## config.mk

```make
export PLATFORM = ihp-sg13g2
export DESIGN_NAME = array_alu_wr_feeder
export DESIGN_NICKNAME = d
export VERILOG_FILES = /design/src/rtl/array_alu_wr_feeder.sv
export SDC_FILE = /design/constraint.sdc
export NUM_CORES = 1
export LEC_CHECK = 0
export BUFFER_PORTS_ARGS = -buffer_cell sg13g2_buf_4
export CORE_AREA = 35 35 175 178
export DETAILED_ROUTE_END_ITERATION = 16
export DIE_AREA = 0 0 210 213
export GPL_ROUTABILITY_DRIVEN = 0
export GPL_TIMING_DRIVEN = 1
export HOLD_SLACK_MARGIN = 0.08
export PLACE_DENSITY = 0.86
export RECOVER_POWER = 25
export SLEW_MARGIN = 20
export SYNTH_ARGS = -nofsm -noshare
export SYNTH_HDL_FRONTEND = slang
export SYNTH_SLANG_ARGS = --single-unit
export TNS_END_PERCENT = 5
```

## constraint.sdc

```tcl
create_clock -name clk -period 1.9 [get_ports clk]
set_input_delay 0.095 -clock clk [delete_from_list [all_inputs] [get_ports clk]]
set_output_delay 0.095 -clock clk [all_outputs]
set_load 0.005 [all_outputs]
```

## src/rtl/array_alu_wr_feeder.sv

```systemverilog
// array_alu_wr_feeder: turns a valid/ready word stream into single-beat AXI4
// writes to consecutive, wrapping array addresses. Outstanding writes are
// bounded, and completed and failed B responses are counted.
module array_alu_wr_feeder #(
  parameter int                ADDR_W     = 32,
  parameter int                DATA_W     = 32,
  parameter logic [ADDR_W-1:0] BASE_ADDR  = '0,
  parameter int                NUM_WORDS  = 16,
  parameter int                MAX_OUTST  = 4,
  parameter int                FIFO_DEPTH = 2
) (
  input  logic              clk,
  input  logic              reset,
  input  logic              s_valid,
  output logic              s_ready,
  input  logic [DATA_W-1:0] s_data,
  input  logic              clr_idx,
  output logic              awvalid,
  input  logic              awready,
  output logic [ADDR_W-1:0] awaddr,
  output logic              wvalid,
  input  logic              wready,
  output logic [DATA_W-1:0] wdata,
  input  logic              bvalid,
  input  logic [1:0]        bresp,
  output logic              bready,
  output logic              busy,
  output logic [15:0]       wr_cnt,
  output logic [7:0]        err_cnt
);

  localparam int STRIDE = DATA_W / 8;
  localparam int IW     = (NUM_WORDS > 1) ? $clog2(NUM_WORDS) : 1;
  localparam int OW     = $clog2(MAX_OUTST + 1);
  localparam int PW     = (FIFO_DEPTH > 1) ? $clog2(FIFO_DEPTH) : 1;
  localparam int CW     = $clog2(FIFO_DEPTH + 1);

  localparam logic [IW-1:0] IDX_LAST  = IW'(NUM_WORDS - 1);
  localparam logic [OW-1:0] OUTST_MAX = OW'(MAX_OUTST);
  localparam logic [CW-1:0] FIFO_FULL = CW'(FIFO_DEPTH);

  localparam logic [1:0] S_IDLE      = 2'd0;
  localparam logic [1:0] S_ISSUE     = 2'd1;
  localparam logic [1:0] S_WAIT_SLOT = 2'd2;

  // Input buffer. The pointers wrap naturally because the depth is a power of 2.
  logic [DATA_W-1:0] mem_q [FIFO_DEPTH];
  logic [PW-1:0]     wrPtr_q, rdPtr_q;
  logic [CW-1:0]     fifoCnt_q;
  logic              fifoFull, fifoEmpty, push, pop;

  logic [1:0]        state_q, state_d;
  logic              awvalid_q, awvalid_d;
  logic              wvalid_q, wvalid_d;
  logic [DATA_W-1:0] beat_q, beat_d;
  logic [IW-1:0]     idx_q, idx_d;
  logic [OW-1:0]     outst_q, outst_d;
  logic [15:0]       wrCnt_q;
  logic [7:0]        errCnt_q;

  logic awHs, wHs, bHs, awDone, wDone;

  assign fifoFull  = (fifoCnt_q == FIFO_FULL);
  assign fifoEmpty = (fifoCnt_q == '0);
  assign s_ready   = ~reset & ~fifoFull;
  assign bready    = ~reset;
  assign push      = s_valid & s_ready;

  assign awHs   = awvalid_q & awready;
  assign wHs    = wvalid_q & wready;
  assign bHs    = bvalid & bready;
  // A channel counts as done once its valid has dropped or is handshaking now.
  assign awDone = ~awvalid_q | awHs;
  assign wDone  = ~wvalid_q | wHs;

  assign busy    = ~fifoEmpty | (state_q != S_IDLE) | (outst_q != '0);
  assign awvalid = awvalid_q;
  assign wvalid  = wvalid_q;
  assign wdata   = beat_q;
  assign awaddr  = BASE_ADDR + (ADDR_W'(idx_q) * ADDR_W'(STRIDE));
  assign wr_cnt  = wrCnt_q;
  assign err_cnt = errCnt_q;

  // Buffer storage is written on every accepted word and needs no reset.
  always_ff @(posedge clk) begin
    if (push) mem_q[wrPtr_q] <= s_data;
  end

  // Buffer pointers and occupancy; reset empties the buffer.
  always_ff @(posedge clk) begin
    if (reset) begin
      wrPtr_q   <= '0;
      rdPtr_q   <= '0;
      fifoCnt_q <= '0;
    end else begin
      if (push) wrPtr_q <= wrPtr_q + PW'(1);
      if (pop)  rdPtr_q <= rdPtr_q + PW'(1);
      fifoCnt_q <= fifoCnt_q + CW'(push) - CW'(pop);
    end
  end

  // Beat FSM: pop a word into the beat register, drive AW and W, advance the index.
  always_comb begin
    state_d   = state_q;
    awvalid_d = awvalid_q;
    wvalid_d  = wvalid_q;
    beat_d    = beat_q;
    idx_d     = idx_q;
    pop       = 1'b0;
    case (state_q)
      S_IDLE: begin
        if (!fifoEmpty) begin
          if (outst_q < OUTST_MAX) begin
            pop       = 1'b1;
            beat_d    = mem_q[rdPtr_q];
            awvalid_d = 1'b1;
            wvalid_d  = 1'b1;
            state_d   = S_ISSUE;
          end else begin
            state_d = S_WAIT_SLOT;
          end
        end
      end
      S_WAIT_SLOT: begin
        if (bHs) state_d = S_IDLE;
      end
      S_ISSUE: begin
        if (awHs) awvalid_d = 1'b0;
        if (wHs)  wvalid_d  = 1'b0;
        if (awDone && wDone) begin
          state_d = S_IDLE;
          idx_d   = (idx_q == IDX_LAST) ? '0 : idx_q + IW'(1);
        end
      end
      default: state_d = S_IDLE;
    endcase
    if (clr_idx && !busy) idx_d = '0;
  end

  // Outstanding count: AW handshakes add, B handshakes subtract, a stray B is ignored.
  always_comb begin
    outst_d = outst_q;
    if (awHs && !(bHs && outst_q != '0)) begin
      outst_d = outst_q + OW'(1);
    end else if (!awHs && bHs && outst_q != '0) begin
      outst_d = outst_q - OW'(1);
    end
  end

  // FSM, beat and index registers; reset drops any beat in flight.
  always_ff @(posedge clk) begin
    if (reset) begin
      state_q   <= S_IDLE;
      awvalid_q <= 1'b0;
      wvalid_q  <= 1'b0;
      beat_q    <= '0;
      idx_q     <= '0;
      outst_q   <= '0;
    end else begin
      state_q   <= state_d;
      awvalid_q <= awvalid_d;
      wvalid_q  <= wvalid_d;
      beat_q    <= beat_d;
      idx_q     <= idx_d;
      outst_q   <= outst_d;
    end
  end

  // Response counters: every B counts, error responses saturate at 255.
  always_ff @(posedge clk) begin
    if (reset) begin
      wrCnt_q  <= '0;
      errCnt_q <= '0;
    end else if (bHs) begin
      wrCnt_q <= wrCnt_q + 16'd1;
      if (bresp != 2'b00 && errCnt_q != 8'hFF) errCnt_q <= errCnt_q + 8'd1;
    end
  end

endmodule

```

## ihp-sg13g2_excerpts/config.mk

```make
# From ihp-sg13g2/config.mk (excerpt)
# The design's config.mk overrides what is set with ?=.
export DONT_USE_CELLS += \
sg13g2_lgcp_1 \
sg13g2_sighold \
sg13g2_slgcp_1 \
sg13g2_dfrbp_2
export IO_PLACER_V ?= Metal2
export IO_PLACER_H ?= Metal3
export MIN_ROUTING_LAYER    ?= Metal2
export MAX_ROUTING_LAYER    ?= Metal5
```

## ihp-sg13g2_excerpts/tech.lef

```lef
# From ihp-sg13g2/lef/sg13g2_tech.lef (excerpt)
LAYER Metal2
  TYPE ROUTING ;
  DIRECTION VERTICAL ;
  PITCH 0.48 ;
  WIDTH 0.20 ;
END Metal2
LAYER Metal3
  TYPE ROUTING ;
  DIRECTION HORIZONTAL ;
  PITCH 0.42 ;
  WIDTH 0.20 ;
END Metal3
LAYER Metal4
  TYPE ROUTING ;
  DIRECTION VERTICAL ;
  PITCH 0.48 ;
  WIDTH 0.20 ;
END Metal4
LAYER Metal5
  TYPE ROUTING ;
  DIRECTION HORIZONTAL ;
  PITCH 0.42 ;
  WIDTH 0.20 ;
END Metal5
# From ihp-sg13g2/lef/sg13g2_stdcell.lef (excerpt)
SITE CoreSite
  CLASS CORE ;
  SIZE 0.48 BY 3.78 ;
END CoreSite
```

## ihp-sg13g2_excerpts/setRC.tcl

```tcl
# From ihp-sg13g2/setRC.tcl (excerpt)
# Resistance in kohm and capacitance in pF, per um of wire. Final timing uses extracted values instead.
set_layer_rc -layer Metal2 -resistance 2.53519E-03 -capacitance 1.69121E-04
set_layer_rc -layer Metal3 -resistance 1.54329E-03 -capacitance 1.82832E-04
set_layer_rc -layer Metal4 -resistance 6.31424E-04 -capacitance 1.66454E-04
set_layer_rc -layer Metal5 -resistance 6.84051E-04 -capacitance 8.57431E-05
set_wire_rc -signal -resistance 2.07259E-03 -capacitance 1.73072E-04
set_wire_rc -clock -resistance 2.48603E-03 -capacitance 1.44812E-04
```

## ihp-sg13g2_excerpts/cells.lib

```liberty
/* Excerpt of the cell library that the flow read, with its values unchanged. It holds, for a
   selection of cell families, the type with the most instances after synthesis of the first run.
   Some cells of the worst setup path after synthesis of the first run are included. Some of that
   path's arcs have their delay table, with only the index points near the path's slews and loads.
   The other tables are samples, cut to their first index points. Everything else is left out. */
/* ihp-sg13g2/lib/sg13g2_stdcell_typ_1p20V_25C.lib */
library (sg13g2_stdcell_typ_1p20V_25C) {
  delay_model : table_lookup;
  capacitive_load_unit (1,pf);
  leakage_power_unit : "1pW";
  time_unit : "1ns";
  voltage_unit : "1V";
  nom_temperature : 25;
  nom_voltage : 1.2;
  operating_conditions (sg13g2_stdcell_typ_1p20V_25C) {
    process : 1;
    temperature : 25;
    voltage : 1.2;
  }
  lu_table_template (TIMING_DELAY_7x7ds1) {
    variable_1 : input_net_transition;
    variable_2 : total_output_net_capacitance;
  }
  power_lut_template (passive_POWER_7x1ds1) {
    variable_1 : input_transition_time;
  }
  cell (sg13g2_buf_16) {
    area : 45.36;
    pin (X) {
      direction : "output";
      function : "A";
      max_capacitance : 4.8;
      timing () {
        related_pin : "A";
        timing_sense : positive_unate;
        timing_type : combinational;
        cell_fall (TIMING_DELAY_7x7ds1) {
          index_1 ("0.0186, 0.0966, 0.174");
          index_2 ("0.001, 0.3744");
          values ( \
            "0.0631229, 0.12956", \
            "0.100157, 0.167888", \
            "0.124746, 0.194519" \
          );
        }
      }
    }
    pin (A) {
      direction : "input";
      capacitance : 0.0170499;
      rise_capacitance : 0.0173358;
      fall_capacitance : 0.016764;
    }
  }
  cell (sg13g2_buf_2) {
    area : 9.072;
    pin (X) {
      direction : "output";
      function : "A";
      max_capacitance : 0.6;
      timing () {
        related_pin : "A";
        timing_sense : positive_unate;
        timing_type : combinational;
        cell_rise (TIMING_DELAY_7x7ds1) {
          index_1 ("0.0186, 0.0966");
          index_2 ("0.001, 0.0468, 0.078");
          values ( \
            "0.0560683, 0.126202, 0.169967", \
            "0.0935084, 0.164723, 0.20844" \
          );
        }
      }
    }
    pin (A) {
      direction : "input";
      capacitance : 0.00261926;
      rise_capacitance : 0.002663;
      fall_capacitance : 0.00257552;
    }
  }
  cell (sg13g2_buf_8) {
    area : 23.5872;
    pin (X) {
      direction : "output";
      function : "A";
      max_capacitance : 2.4;
      timing () {
        related_pin : "A";
        timing_sense : positive_unate;
        timing_type : combinational;
        cell_rise (TIMING_DELAY_7x7ds1) {
          index_1 ("0.0186, 0.0966, 0.174");
          index_2 ("0.001, 0.1872, 0.312");
          values ( \
            "0.0558704, 0.128711, 0.172578", \
            "0.0936785, 0.167695, 0.211413", \
            "0.118276, 0.194256, 0.23788" \
          );
        }
      }
    }
    pin (A) {
      direction : "input";
      capacitance : 0.00856578;
      rise_capacitance : 0.00870885;
      fall_capacitance : 0.00842272;
    }
  }
  cell (sg13g2_dfrbpq_1) {
    area : 48.9888;
    cell_leakage_power : 510.516;
    pin (Q) {
      direction : "output";
      function : "IQ";
      max_capacitance : 0.3;
      timing () {
        related_pin : "CLK";
        timing_sense : non_unate;
        timing_type : rising_edge;
        cell_fall (TIMING_DELAY_7x7ds1) {
          index_1 ("0.0186, 0.0966, 0.174");
          index_2 ("0.001, 0.0234, 0.039");
          values ( \
            "0.154285, 0.209118, 0.243731", \
            "0.191894, 0.246853, 0.281603", \
            "0.217177, 0.272107, 0.306819" \
          );
        }
      }
    }
    pin (CLK) {
      direction : "input";
      capacitance : 0.00276968;
      rise_capacitance : 0.00296935;
      fall_capacitance : 0.00253673;
      internal_power () {
        rise_power (passive_POWER_7x1ds1) {
          index_1 ("0.0186, 0.0966, 0.174");
          values ( \
            "0.0110468, 0.0106605, 0.0106869" \
          );
        }
      }
    }
    pin (D) {
      direction : "input";
      capacitance : 0.00141962;
      rise_capacitance : 0.00140953;
      fall_capacitance : 0.00142972;
    }
    pin (RESET_B) {
      direction : "input";
      capacitance : 0.00508666;
      rise_capacitance : 0.00509659;
      fall_capacitance : 0.00507838;
    }
    ff (IQ,IQN) {
      clear : "RESET_B'";
      clocked_on : "CLK";
      next_state : "D";
    }
  }
  cell (sg13g2_mux2_1) {
    area : 18.144;
    cell_leakage_power : 246.339;
    pin (X) {
      direction : "output";
      function : "(!S*A0)+(S*A1)";
      max_capacitance : 0.3;
    }
    pin (A0) {
      direction : "input";
      capacitance : 0.00278055;
      rise_capacitance : 0.00282301;
      fall_capacitance : 0.00273808;
    }
    pin (A1) {
      direction : "input";
      capacitance : 0.00288461;
      rise_capacitance : 0.0029269;
      fall_capacitance : 0.00284232;
    }
    pin (S) {
      direction : "input";
      capacitance : 0.00505031;
      rise_capacitance : 0.00509659;
      fall_capacitance : 0.00500403;
    }
  }
  cell (sg13g2_nor2_1) {
    area : 7.2576;
    cell_leakage_power : 82.9235;
    pin (Y) {
      direction : "output";
      function : "!(A+B)";
      max_capacitance : 0.3;
      timing () {
        related_pin : "B";
        timing_sense : negative_unate;
        timing_type : combinational;
        cell_fall (TIMING_DELAY_7x7ds1) {
          index_1 ("0.0186, 0.0966, 0.174");
          index_2 ("0.001, 0.0234");
          values ( \
            "0.0219387, 0.0737406", \
            "0.0431965, 0.119781", \
            "0.0545436, 0.154157" \
          );
        }
      }
    }
    pin (A) {
      direction : "input";
      capacitance : 0.00304068;
      rise_capacitance : 0.00301218;
      fall_capacitance : 0.00306918;
    }
    pin (B) {
      direction : "input";
      capacitance : 0.00291906;
      rise_capacitance : 0.00299277;
      fall_capacitance : 0.00284534;
    }
  }
  cell (sg13g2_nor3_1) {
    area : 9.072;
    pin (Y) {
      direction : "output";
      function : "!(A+B+C)";
      max_capacitance : 0.3;
      timing () {
        related_pin : "B";
        timing_sense : negative_unate;
        timing_type : combinational;
        cell_rise (TIMING_DELAY_7x7ds1) {
          index_1 ("0.0186, 0.0966");
          index_2 ("0.001, 0.0234");
          values ( \
            "0.0713288, 0.270165", \
            "0.0964829, 0.298894" \
          );
        }
      }
    }
    pin (A) {
      direction : "input";
      capacitance : 0.00301098;
      rise_capacitance : 0.00297013;
      fall_capacitance : 0.00305182;
    }
    pin (B) {
      direction : "input";
      capacitance : 0.00302226;
      rise_capacitance : 0.00301265;
      fall_capacitance : 0.00303188;
    }
    pin (C) {
      direction : "input";
      capacitance : 0.00289876;
      rise_capacitance : 0.00297618;
      fall_capacitance : 0.00282134;
    }
  }
  cell (sg13g2_nor3_2) {
    area : 16.3296;
    pin (Y) {
      direction : "output";
      function : "!(A+B+C)";
      max_capacitance : 0.6;
      timing () {
        related_pin : "A";
        timing_sense : negative_unate;
        timing_type : combinational;
        cell_rise (TIMING_DELAY_7x7ds1) {
          index_1 ("0.0186, 0.0966");
          index_2 ("0.001, 0.0468, 0.078");
          values ( \
            "0.0698204, 0.274513, 0.411829", \
            "0.0948904, 0.301871, 0.439684" \
          );
        }
      }
    }
    pin (A) {
      direction : "input";
      capacitance : 0.00575969;
      rise_capacitance : 0.00569391;
      fall_capacitance : 0.00582547;
    }
    pin (B) {
      direction : "input";
      capacitance : 0.0057518;
      rise_capacitance : 0.00575015;
      fall_capacitance : 0.00575344;
    }
    pin (C) {
      direction : "input";
      capacitance : 0.00557185;
      rise_capacitance : 0.00574315;
      fall_capacitance : 0.00540054;
    }
  }
}
```

-- Cells and area after synthesis of the first run, for the excerpt's cell types
- cells by type (cell ; count ; area (µm²)):
    dfrbpq_1 ; 135 ; 6613.5
    mux2_1 ; 100 ; 1814.4
    nor2_1 ; 92 ; 667.7
    nor3_1 ; 44 ; 399.2
    buf_2 ; 11 ; 99.8
    buf_8 ; 3 ; 70.8
    nor3_2 ; 2 ; 32.7
    buf_16 ; 1 ; 45.4
    other types (25) ; 175 ; 1607.6
    total ; 563 ; 11350.9

-- Cell delays on the worst setup path before layout of the first run
No wires, ideal clock.
- kind: register to register
- clock arrival at the launching flip-flop: 0.0000 ns
- arc by arc (cell ; arc ; edges ; input slew (ns) ; fanout ; output load (pF) ; arc delay (ns) ; output arrival (ns)):
    dfrbpq_1 ; CLK->Q ; rise->fall ; 0.0000 ; 1 ; 0.0168 ; 0.1839 ; 0.1839
    buf_16 ; A->X ; fall->fall ; 0.0597 ; 7 ; 0.0237 ; 0.0867 ; 0.2706
    nor3_2 ; A->Y ; fall->rise ; 0.0218 ; 8 ; 0.0229 ; 0.1686 ; 0.4392
    nor2b_1 ; B_N->Y ; rise->rise ; 0.1790 ; 1 ; 0.0027 ; 0.1378 ; 0.5770
    buf_2 ; A->X ; rise->rise ; 0.0480 ; 6 ; 0.0372 ; 0.1260 ; 0.7030
    buf_8 ; A->X ; rise->rise ; 0.0859 ; 10 ; 0.0299 ; 0.1000 ; 0.8029
    nor2_1 ; B->Y ; rise->fall ; 0.0313 ; 1 ; 0.0030 ; 0.0305 ; 0.8334
    nor3_1 ; B->Y ; fall->rise ; 0.0255 ; 1 ; 0.0014 ; 0.0772 ; 0.9106
- data arrival time: 0.9106 ns
- required time: 1.7704 ns
- setup slack: 0.8599 ns

==> summary.txt, run 1 <==
Yosys
  • Avg Synthesized Cell Area: 20.2 µm²
  • Synth top area share: 58.3%
  • Ys Warns: 1
  • Yosys reg bits: 135
  • Synth cell types: 33
  • Main synth FF type: dfrbpq_1
  • Sequential share of the synthesized area: 58.3%
  • Cell count after synthesis: 563
  • Post-Syn Area: between 10000 and 15000 µm²
  • Top cells by area, synth: dfrbpq_1, mux2_1, nor2_1
  • Post-synth top area cell: dfrbpq_1

Power
  • Peak supply drop: 22800 µV
  • Reg power frac: 51.3%
  • LEAKAGE: between 300 and 400 nW
  • Switching power: 1.54 mW
  • Int Power: 7.44 mW
  • Net Sw Frac: 17.2%
  • Combinational share of power: 9.7%
  • Clock power share: 39.1%
  • PD cells: 566 nW/µm²

STA
  • Period utilization: around four fifths
  • Final Hold Vio Count: 0
  • RSZ-0062 raised after global routing: no
  • Worst Tran Pin Value: 430 ps
  • Worst rel slew slack: 82.8%
  • Final Critical Period: 1530 ps
  • Endpoints failing setup: 0
  • Fin Clk Skew: 7.33 ps
  • Fmax: 651 MHz
  • Smallest hold slack: between 100 and 150 ps
  • Max Transition Viols Final: 0
  • Setup TNS: 0 ps
  • Max-fanout violation count: 1

Drt
  • Via density: 5.29
  • Post-DRT Antenna Nets: 0
  • DR vias: 4774
  • Avg WL per Cell: between 20 and 30 µm
  • Final wirelength: 24800 µm
  • Number of remaining DRC errors: 0
  • Drt first pass iters: 4
  • DRT iter0 DRCs: 256

Floorplan
  • DIE AREA: 44700 µm²
  • Num rows: 37
  • Tap Cells: 0
  • Die W: 210 µm
  • Io pins: roughly 130
  • Starting density of the core: between 50% and 60%
  • Core area: 19500 µm²
  • Die height: 213 µm

Finish
  • Area growth syn-to-layout: 39.8%
  • Finished Layout Cells: around 900
  • Nets: roughly 940
  • Fillers: 658
  • Share of post-route cells with drive strength above 1: between 10% and 20%
  • Antenna diodes: 0
  • Post-route cell area: 15900 µm²

Worst setup path
  • CP Launch Type: flop
  • Critical path data required time: approximately 2100 ps
  • Critical path type: reg -> reg
  • R2r endpoint: wdata[24]
  • CP Capture Type: flop
  • R2r setup slk: 370 ps
  • CP max FO: 8
  • FF-to-FF path depth: 6
  • Worst reg2reg path startpoint: outst_q[2]
  • CP arrival: 1740 ps

Global routing
  • Total Routing Usage GR: 7.24%
  • Antenna violations before repair: 0
  • Overflow after GRT: 0
  • Number of global-route vias before repair: 4964
  • GR Layer Usage Metal3: approximately a tenth
  • Largest net degree at the start of global routing: 17
  • First-pass GRT wire length: around 37000 µm
  • Top Usage Layer GRT: Metal2
  • GRT Metal2 Usage: about a fifth
  • Grt Metal4 use: 0%

Flow run
  • Max-cap violations: 0

CTS
  • Clock sink total: 135
  • CTS max path bufs: 3
  • Post-CTS sizing: 0
  • CTS clk-pin slew, worst paths: 20 ps
  • Total CTS buffers: 49
  • Clock Latency Late Sink: 360 ps
  • Hold_buf cts: 38
  • Post-CTS Repair Setup Buffers: 0
  • Root buffer cell: buf_8
  • CTS tree: built
  • H-tree depth: 5

Placed design
  • Placed Area: 13800 µm²
  • Post-Place Cells: 808
  • HPWL after detailed placement: 18600 µm
  • PortBufs: about 110

Outcome
  • Run status: finished with violations
  • Violated checks: max-fanout violations

Min path
  • Hold endpoint: err_cnt[0]
  • Hold depth: 4
  • Min-delay worst type: in -> reg
  • HP Start: bresp[1]
## synthesized netlist by cell type (3+ instances only)
cell      instances
a21oi_1          18
buf_1            45
nand2_1           6
nor2b_1           6
nor4_1            6
buf_8             3
nor2_1           92
o21ai_1          15
nand4_1           8
nor3_1           44
mux2_1          100
dfrbpq_1        135
or3_1             4
inv_1            20
xnor2_1          13
xor2_1            7
nand2b_1          5
nand3_1           7
buf_2            11
## layout by cell type (no fill, tap or decap)
cell	Yosys	layout
buf_2	11	4
or2_2	1	1
nor2_1	92	92
a21oi_1	18	18
buf_8	3	34
buf_4	0	58
xnor2_1	13	13
dlygate4sd3_1	0	38
mux2_1	100	100
or2_1	1	1
dlygate4sd2_1	0	33
or4_1	2	2
and3_1	1	1
inv_1	20	27
o21ai_1	15	15
nor2_2	1	1
buf_1	45	48
nor3_2	2	2
nand2_1	6	6
dfrbpq_1	135	135
or3_1	4	4
xor2_1	7	7
and2_1	2	2
tielo	1	28
nand2b_1	5	5
a21o_1	1	1
nand4_1	8	8
nor3_1	44	44
nand3b_1	2	2
nand3_1	7	7
and4_1	1	1
nor2b_1	6	6
nor4_1	6	6
buf_16	1	16
a221oi_1	1	1
tiehi	1	135
## layer usage
metal | share of wire, % | vias up | routed length, µm
Metal2 | 58 | 2161 | 14300
Metal5 | 0 | - | 0
Metal1 | - | 2516 | -
Metal3 | 40 | 97 | 9800
Metal4 | 2.7 | 0 | 667
## registers in the layout, summed over array words and instances, names as in the netlist
name       flops
wr_cnt        16
wvalid         1
state_q        2
outst_q        3
wrPtr_q        1
idx_q          4
mem_q         64
rdPtr_q        1
awvalid        1
err_cnt        8
fifoCnt_q      2
wdata         32
## cell type report
type | instances | area [µm²] | share of cell area, %
multi-input combinational | 346 | 4070 | 25.7
clock buffer | 49 | 1500 | 9.48
clock inverter | 7 | 38.1 | 0.240
timing repair buffer | 182 | 2350 | 14.8
sequential | 135 | 6610 | 41.7
tie | 163 | 1180 | 7.45
inverter | 20 | 109 | 0.686
## cell families (layout without fill, tap and decap cells)
group / Yosys count / after routing / share of synthesized area (%)
AND/OR/NAND/NOR: 191 / 191 / 14.5
flip-flops: 135 / 135 / 58.3
multiplexers: 100 / 100 / 16.0
buffers and inverters: 80 / 258 / 5.74
AO/OA/AOI/OAI: 35 / 35 / 2.88
XOR/XNOR: 20 / 20 / 2.56
other: 2 / 163 / 0.128
## per-stage QoR
| step | util (%) | setup slack [ps] | total power, mW |
|---|---|---|---|
| finish | 81.2 | 365 | 8.98 |
| global route | 81.2 | 227 | 9.27 |
| CTS | 81.7 | 344 | 9.04 |
| detailed placement | 70.7 | 467 | 5.45 |
| global placement | 70.7 | 586 | 5.41 |
| floorplan | - | 860 | 5.13 |
## power by group through the flow
| stage | sequential [mW] | clock (mW) | combinational (mW) |
|---|---|---|---|
| floorplan | 4.56 | 0 | 0.565 |
| finish | 4.61 | 3.51 | 0.868 |
| global route | 4.64 | 3.68 | 0.946 |
| global placement | 4.61 | 0 | 0.795 |
| CTS | 4.61 | 3.54 | 0.883 |
| detailed placement | 4.64 | 0 | 0.817 |
## worst max-delay path by stage
stage	cells after the start	startpoint	slack, ps	endpoint
2_1_floorplan	7	outst_q[2]	860	wdata[0]
3_3_place_gp	6	outst_q[2]	590	wdata[20]
3_5_place_dp	6	outst_q[2]	470	wdata[24]
4_1_cts	6	outst_q[2]	340	wdata[24]
5_1_grt	6	outst_q[2]	230	wdata[24]
6_report	6	outst_q[2]	370	wdata[24]
## critical path, stage by stage, from the launching register on
cell and delay (ps):
dfrbpq_1 230, nor3_2 250, nor2b_1 270, buf_2 190
buf_1 200, nor2_1 100, nor3_1 140
(Power assumes the default switching activity.)
==> inputs of run 2 (changes only) <==
- CORE_AREA: 35 35 175 178 -> 35 35 187 190
- DIE_AREA: 0 0 210 213 -> 0 0 222 225
- PLACE_DENSITY: 0.86 -> 0.77
- clock period: 1.9 -> 1.4 ns (I/O delays scaled with it)
==> summary.txt, run 2 (synthesized netlist as in run 1, its figures left out) <==
Outcome
  • Run status: finished with violations
  • Violated checks: max-fanout violations

STA
  • Final Hold Vio Count: 0 (unchanged)
  • Max-fanout violation count: 1 (unchanged)
  • Fmax: 789 MHz (+21%)
  • Setup WS post-layout: 133 ps (-232 ps)
  • RSZ-0062 raised after global routing: no
  • Setup TNS: 0 ps (unchanged)
  • Fin Clk Skew: 6.11 ps (-1.23 ps)
  • Final Critical Period: 1270 ps (-268 ps)
  • Worst rel slew slack: 85.3% (+2.5 points)
  • Worst Tran Pin Value: 367 ps (-62.7 ps)
  • Period utilization: 90.5% (+9.7 points)
  • Endpoints failing setup: 0 (unchanged)
  • Smallest hold slack: 147 ps (+27.2 ps)
  • Max Transition Viols Final: 0 (unchanged)

Min path
  • Hold depth: 5 (+1)
  • Min-delay worst type: in -> reg
  • Hold endpoint: err_cnt[0]
  • HP Start: bresp[0]

Finish
  • Antenna diodes: 0 (unchanged)
  • Nets: 944 (+0.64%)
  • Largest register FFs: 64 (unchanged)
  • Share of post-route cells with drive strength above 1: 13.9% (+1.0 points)
  • Largest Register: mem_q
  • Area growth syn-to-layout: 40.8%
  • Post-route cell area: 16000 µm² (+0.74%)
  • Fillers: 990 (+50%)
  • Commonest non-fill, non-tap cells in the layout: dfrbpq_1, tiehi, mux2_1, nor2_1, buf_4

Floorplan
  • Starting density of the core: 49.5% (-8.6 points)
  • DIE AREA: 50000 µm² (+12%)
  • Die height: 225 µm (+5.6%)
  • Die W: 222 µm (+5.7%)
  • Io pins: 134 (unchanged)
  • Core area: 22900 µm² (+17%)
  • Tap Cells: 0 (unchanged)
  • Num rows: 40 (+8.1%)

Drt
  • Avg WL per Cell: 26.6 µm (-3.4%)
  • Final wirelength: 24100 µm (-2.7%)
  • Post-DRT Antenna Nets: 0 (unchanged)
  • Via density: 5.14 (-2.8%)
  • DRT iter0 DRCs: 195 (-24%)
  • Drt first pass iters: 4 (unchanged)
  • DR vias: 4670 (-2.2%)
  • Number of remaining DRC errors: 0 (unchanged)

CTS
  • CTS max path bufs: 3 (unchanged)
  • CTS clk-pin slew, worst paths: 30 ps (about the same)
  • Root buffer cell: buf_8
  • Clock sink total: 135 (unchanged)
  • H-tree depth: 5 (unchanged)
  • Total CTS buffers: 49 (unchanged)
  • CTS tree: built
  • Clock Latency Late Sink: 370 ps (about the same)
  • Post-CTS sizing: 0 (unchanged)

Placed design
  • PortBufs: 105 (unchanged)
  • Placed Area: 13800 µm² (+0.18%)
  • HPWL after detailed placement: 18400 µm (-1.2%)
  • Placement Setup Slack: 101 ps (-366 ps)

Worst setup path
  • R2r endpoint: mem_q[0][2]
  • FF-to-FF path depth: 5 (-1)
  • Max incr delay on CP: 290 ps (+20 ps)
  • Worst path cell trace: nor2b_1 > or3_1 > nor2_2 > buf_1 > mux2_1
  • Worst reg2reg path startpoint: fifoCnt_q[1]
  • CP Capture Type: flop
  • CP arrival: 1510 ps (-230 ps)
  • CP Launch Type: flop
  • Critical path data required time: 1650 ps (-460 ps)
  • R2r setup slk: 130 ps (-230 ps)
  • Critical path type: reg -> reg
  • CP max FO: 8 (unchanged)
  • Slowest CP cell: buf_1

Global routing
  • Antenna violations before repair: 0 (unchanged)
  • Largest net degree at the start of global routing: 17 (unchanged)
  • GR Layer Usage Metal3: 9.30% (-1.2 points)
  • Grt Metal4 use: 0.0684% (+0.068 points)
  • Total Routing Usage GR: 6.39% (-0.85 points)
  • Number of global-route vias before repair: 4986 (+0.44%)
  • Overflow after GRT: 0 (unchanged)
  • Top Usage Layer GRT: Metal2
  • GRT Metal2 Usage: 16.9% (-2.6 points)
  • First-pass GRT wire length: 36300 µm (-1.3%)

Flow run
  • Max-cap violations: 0 (unchanged)

Power
  • LEAKAGE: 569 nW (+51%)
  • PD cells: 763 nW/µm² (+35%)
  • Peak supply drop: 6850 µV (-70%)
[run 2: changes by cell type in the layout (fill, tap and decap cells not counted)]
cell | before | now
buf_2 | 4 | 10
buf_8 | 34 | 35
buf_4 | 58 | 61
dlygate4sd2_1 | 33 | 34
buf_1 | 48 | 41
dlygate4sd3_1 | 38 | 40
[run 2: worst max-delay path by stage]
stage | start | end | depth (start not counted)
final | fifoCnt_q[1] | mem_q[0][2] | 5
after global routing | fifoCnt_q[1] | mem_q[0][2] | 5
after CTS | outst_q[2] | wdata[23] | 6
after detailed placement | outst_q[2] | wdata[1] | 6
after global placement | outst_q[2] | wdata[8] | 6
after floorplan | outst_q[2] | wdata[0] | 7
[run 2: layout make-up]
class	instances	area, µm²	area share, %
timing repair buffer	188	2470	15.4
clock buffer	49	1500	9.41
inverter	20	109	0.681
multi-input combinational	346	4070	25.5
clock inverter	7	38.1	0.238
tie	163	1180	7.40
sequential	135	6610	41.4
[run 2: where the power goes]
part	internal (mW)	switching, mW
clock network	3.40	1.40
logic	0.711	0.460
registers	6.01	0.225
[run 2: metal layers]
layer | share of wire, % | vias to the layer above | routed length (µm)
Metal5 | 0.021 | - | 5
Metal4 | 2.1 | 6 | 507
Metal3 | 40 | 61 | 9680
Metal2 | 58 | 2084 | 13900
Metal1 | - | 2519 | -
[run 2: repair_timing]
action	4_1_cts	5_1_grt
setup buffers	0	5
hold endpoints to repair	91	0
setup endpoints to repair	0	6
hold buffers	40	0
[run 2: critical path, delay by kind of cell, from the launching register on]
family	cells	cell delay, ps
and+or+nand+nor	3	420
DFF	1	210
muxes	1	230
buffers and inverters	1	290
[run 2: per-stage QoR]
| stage | util [%] | instances | power, mW |
|---|---|---|---|
| finish | 69.7 | 908 | 12.2 |
| global route | 69.7 | 908 | 12.6 |
| CTS | 69.9 | 903 | 12.3 |
| detailed placement | 60.3 | 807 | 7.39 |
| global placement | 60.3 | 807 | 7.35 |
| floorplan | - | 724 | 6.96 |
==> inputs of run 3 (changes only) <==
- REMOVE_ABC_BUFFERS: not set -> 1
==> summary.txt, run 3 (synthesized netlist as in run 1, its figures left out) <==
Drt
  • Final wirelength: 24000 µm (-0.33%)
  • Post-DRT Antenna Nets: 0 (unchanged)
  • Drt first pass iters: 4 (unchanged)
  • DR WL Metal3: 10500 µm (+8.5%)
  • DRT iter0 DRCs: 172 (-12%)
  • Avg WL per Cell: 26.4 µm (-0.44%)
  • Metal4 wire length: 177 µm (-65%)
  • WL Metal2: 13300 µm (-4.1%)
  • Via density: 5.04 (-2.1%)
  • DR vias: 4579 (-1.9%)
  • Number of remaining DRC errors: 0 (unchanged)

Floorplan
  • Tap Cells: 0 (unchanged)
  • Die height: 225 µm (unchanged)
  • Io pins: 134 (unchanged)
  • DIE AREA: 50000 µm² (unchanged)
  • Die W: 222 µm (unchanged)
  • Core area: 22900 µm² (unchanged)
  • Num rows: 40 (unchanged)
  • Starting density of the core: 49.5% (unchanged)

Outcome
  • Run status: finished with violations
  • Violated checks: max-fanout violations

STA
  • Final Critical Period: 1270 ps (-0.141 ps)
  • Fmax: 789 MHz (about the same)
  • Fin Clk Skew: 5.54 ps (-0.564 ps)
  • Max Transition Viols Final: 0 (unchanged)
  • Setup TNS: 0 ps (unchanged)
  • Worst rel slew slack: 87.6% (+2.3 points)
  • Period utilization: 90.5% (about the same)
  • Worst Tran Pin Value: 311 ps (-56.9 ps)
  • Final Hold Vio Count: 0 (unchanged)
  • Endpoints failing setup: 0 (unchanged)
  • Setup WS post-layout: 133 ps (+0.141 ps)
  • RSZ-0062 raised after global routing: no
  • Max-fanout violation count: 1 (unchanged)

Worst setup path
  • Worst path buffer plus inverter count: 2 (+1)
  • Worst path depth: 4 (-1)
  • Slowest CP cell: dfrbpq_1
  • Critical path type: reg -> out
  • CP Capture Type: output port
  • CP Launch Type: flop
  • Worst reg2reg path startpoint: fifoCnt_q[1]
  • FF-to-FF path depth: 6 (+1)
  • Critical path data required time: 1330 ps (-320 ps)
  • Max incr delay on CP: 230 ps (-60 ps)
  • Crit path from: outst_q[2]
  • CP max FO: 7 (-1)
  • CP arrival: 1200 ps (-310 ps)
  • Worst path cell trace: nor3_2 > buf_2 > nand4_1 > buf_4
  • Top delay family on crit path: simple AND/OR/NAND/NOR gates

Min path
  • HP Start: bresp[0]
  • Min-delay worst type: in -> reg
  • Hold depth: 5 (unchanged)

Finish
  • Fillers: 1019 (+2.9%)
  • Commonest non-fill, non-tap cells in the layout: dfrbpq_1, tiehi, mux2_1, nor2_1, buf_4
  • Largest Register: mem_q
  • Area growth syn-to-layout: 40.2%
  • Antenna diodes: 0 (unchanged)
  • Final core occ: 69.4% (-0.31 points)
  • Register area: 6610 µm² (unchanged)
  • Finished Layout Cells: 909 (+0.11%)
  • Area of the multi-input gates: 4080 µm² (about the same)
  • Nets: 945 (+0.11%)
  • Share of post-route cells with drive strength above 1: 13.5% (-0.35 points)
  • Largest register FFs: 64 (unchanged)

CTS
  • CTS max path bufs: 3 (unchanged)
  • Clock sink total: 135 (unchanged)
  • Root buffer cell: buf_8
  • Clock Latency Late Sink: 370 ps (about the same)
  • CTS clk-pin slew, worst paths: 20 ps (about the same)
  • Total CTS buffers: 49 (unchanged)
  • CTS tree: built
  • H-tree depth: 5 (unchanged)

Placed design
  • Placement Setup Slack: 86.4 ps (-14.5 ps)
  • PortBufs: 105 (unchanged)
  • Post-Place Cells: 813 (+0.74%)
  • HPWL after detailed placement: 18600 µm (+1.1%)

Global routing
  • Largest net degree at the start of global routing: 17 (unchanged)
  • Total Routing Usage GR: 6.41% (+0.015 points)
  • Overflow after GRT: 0 (unchanged)
  • Antenna violations before repair: 0 (unchanged)
  • Number of global-route vias before repair: 5042 (+1.1%)
  • First-pass GRT wire length: 36500 µm (+0.55%)

Power
  • LEAKAGE: 567 nW (-0.32%)
  • PD cells: 764 nW/µm² (+0.12%)
  • Peak supply drop: 12100 µV (+77%)

Flow run
  • Max-cap violations: 0 (unchanged)
-- run 3: changes by cell type in the layout (fill, tap and decap cells not counted) --
cell           before  now
buf_4              61   58
dlygate4sd2_1      34   28
nor2b_2             0    1
buf_8              35   34
buf_1              41   52
nor2b_1             6    5
-- run 3: metal layers --
| layer | GRT usage [%] | part of all wire [%] | vias to the layer above |
|---|---|---|---|
| Metal4 | 0 | 0.74 | 4 |
| Metal2 | 15.8 | 56 | 2011 |
| Metal3 | 10.3 | 44 | 47 |
| Metal1 | - | - | 2517 |
| Metal5 | 0 | 0.025 | - |
-- run 3: layout make-up --
cell class | instances | area share (%)
Timing Repair Buffer | 189 | 15.0
Clock inverter | 7 | 0.239
Sequential cell | 135 | 41.6
Inverter | 20 | 0.684
Clock buffer | 49 | 9.45
Multi-Input combinational cell | 346 | 25.6
Tie cell | 163 | 7.43
-- run 3: where the power goes --
part	total (mW)	internal [mW]	switching [mW]
clock network	4.77	3.40	1.38
registers	6.24	6.01	0.230
logic	1.15	0.695	0.456
-- run 3: worst paths after layout --
path	to	slack [ps]
max reg2reg	mem_q[1][3]	150
max	busy	130
min	err_cnt[0]	140
min reg2reg	err_cnt[7]	300
-- run 3: through the flow --
step / hold slack (ps) / power [mW] / area (µm²)
floorplan: 123 / 6.91 / 12000
global placement: 248 / 7.34 / 13900
detailed placement: 251 / 7.39 / 13900
CTS: 125 / 12.3 / 16000
global route: 171 / 12.6 / 15900
finish: 137 / 12.2 / 15900
-- run 3: timing repair --
| item | in CTS | in global routing |
|---|---|---|
| setup buffers | 0 | 0 |
| setup endpoints to repair | 0 | 11 |
| gates resized for setup | 0 | 2 |
| endpoints found under the hold margin | 88 | 0 |
| hold buffers | 40 | 0 |
-- run 3: worst min-delay path: stages --
cell and delay, ps:
buf_4 60, o21ai_1 120, inv_1 80, o21ai_1 70, a21oi_1 40
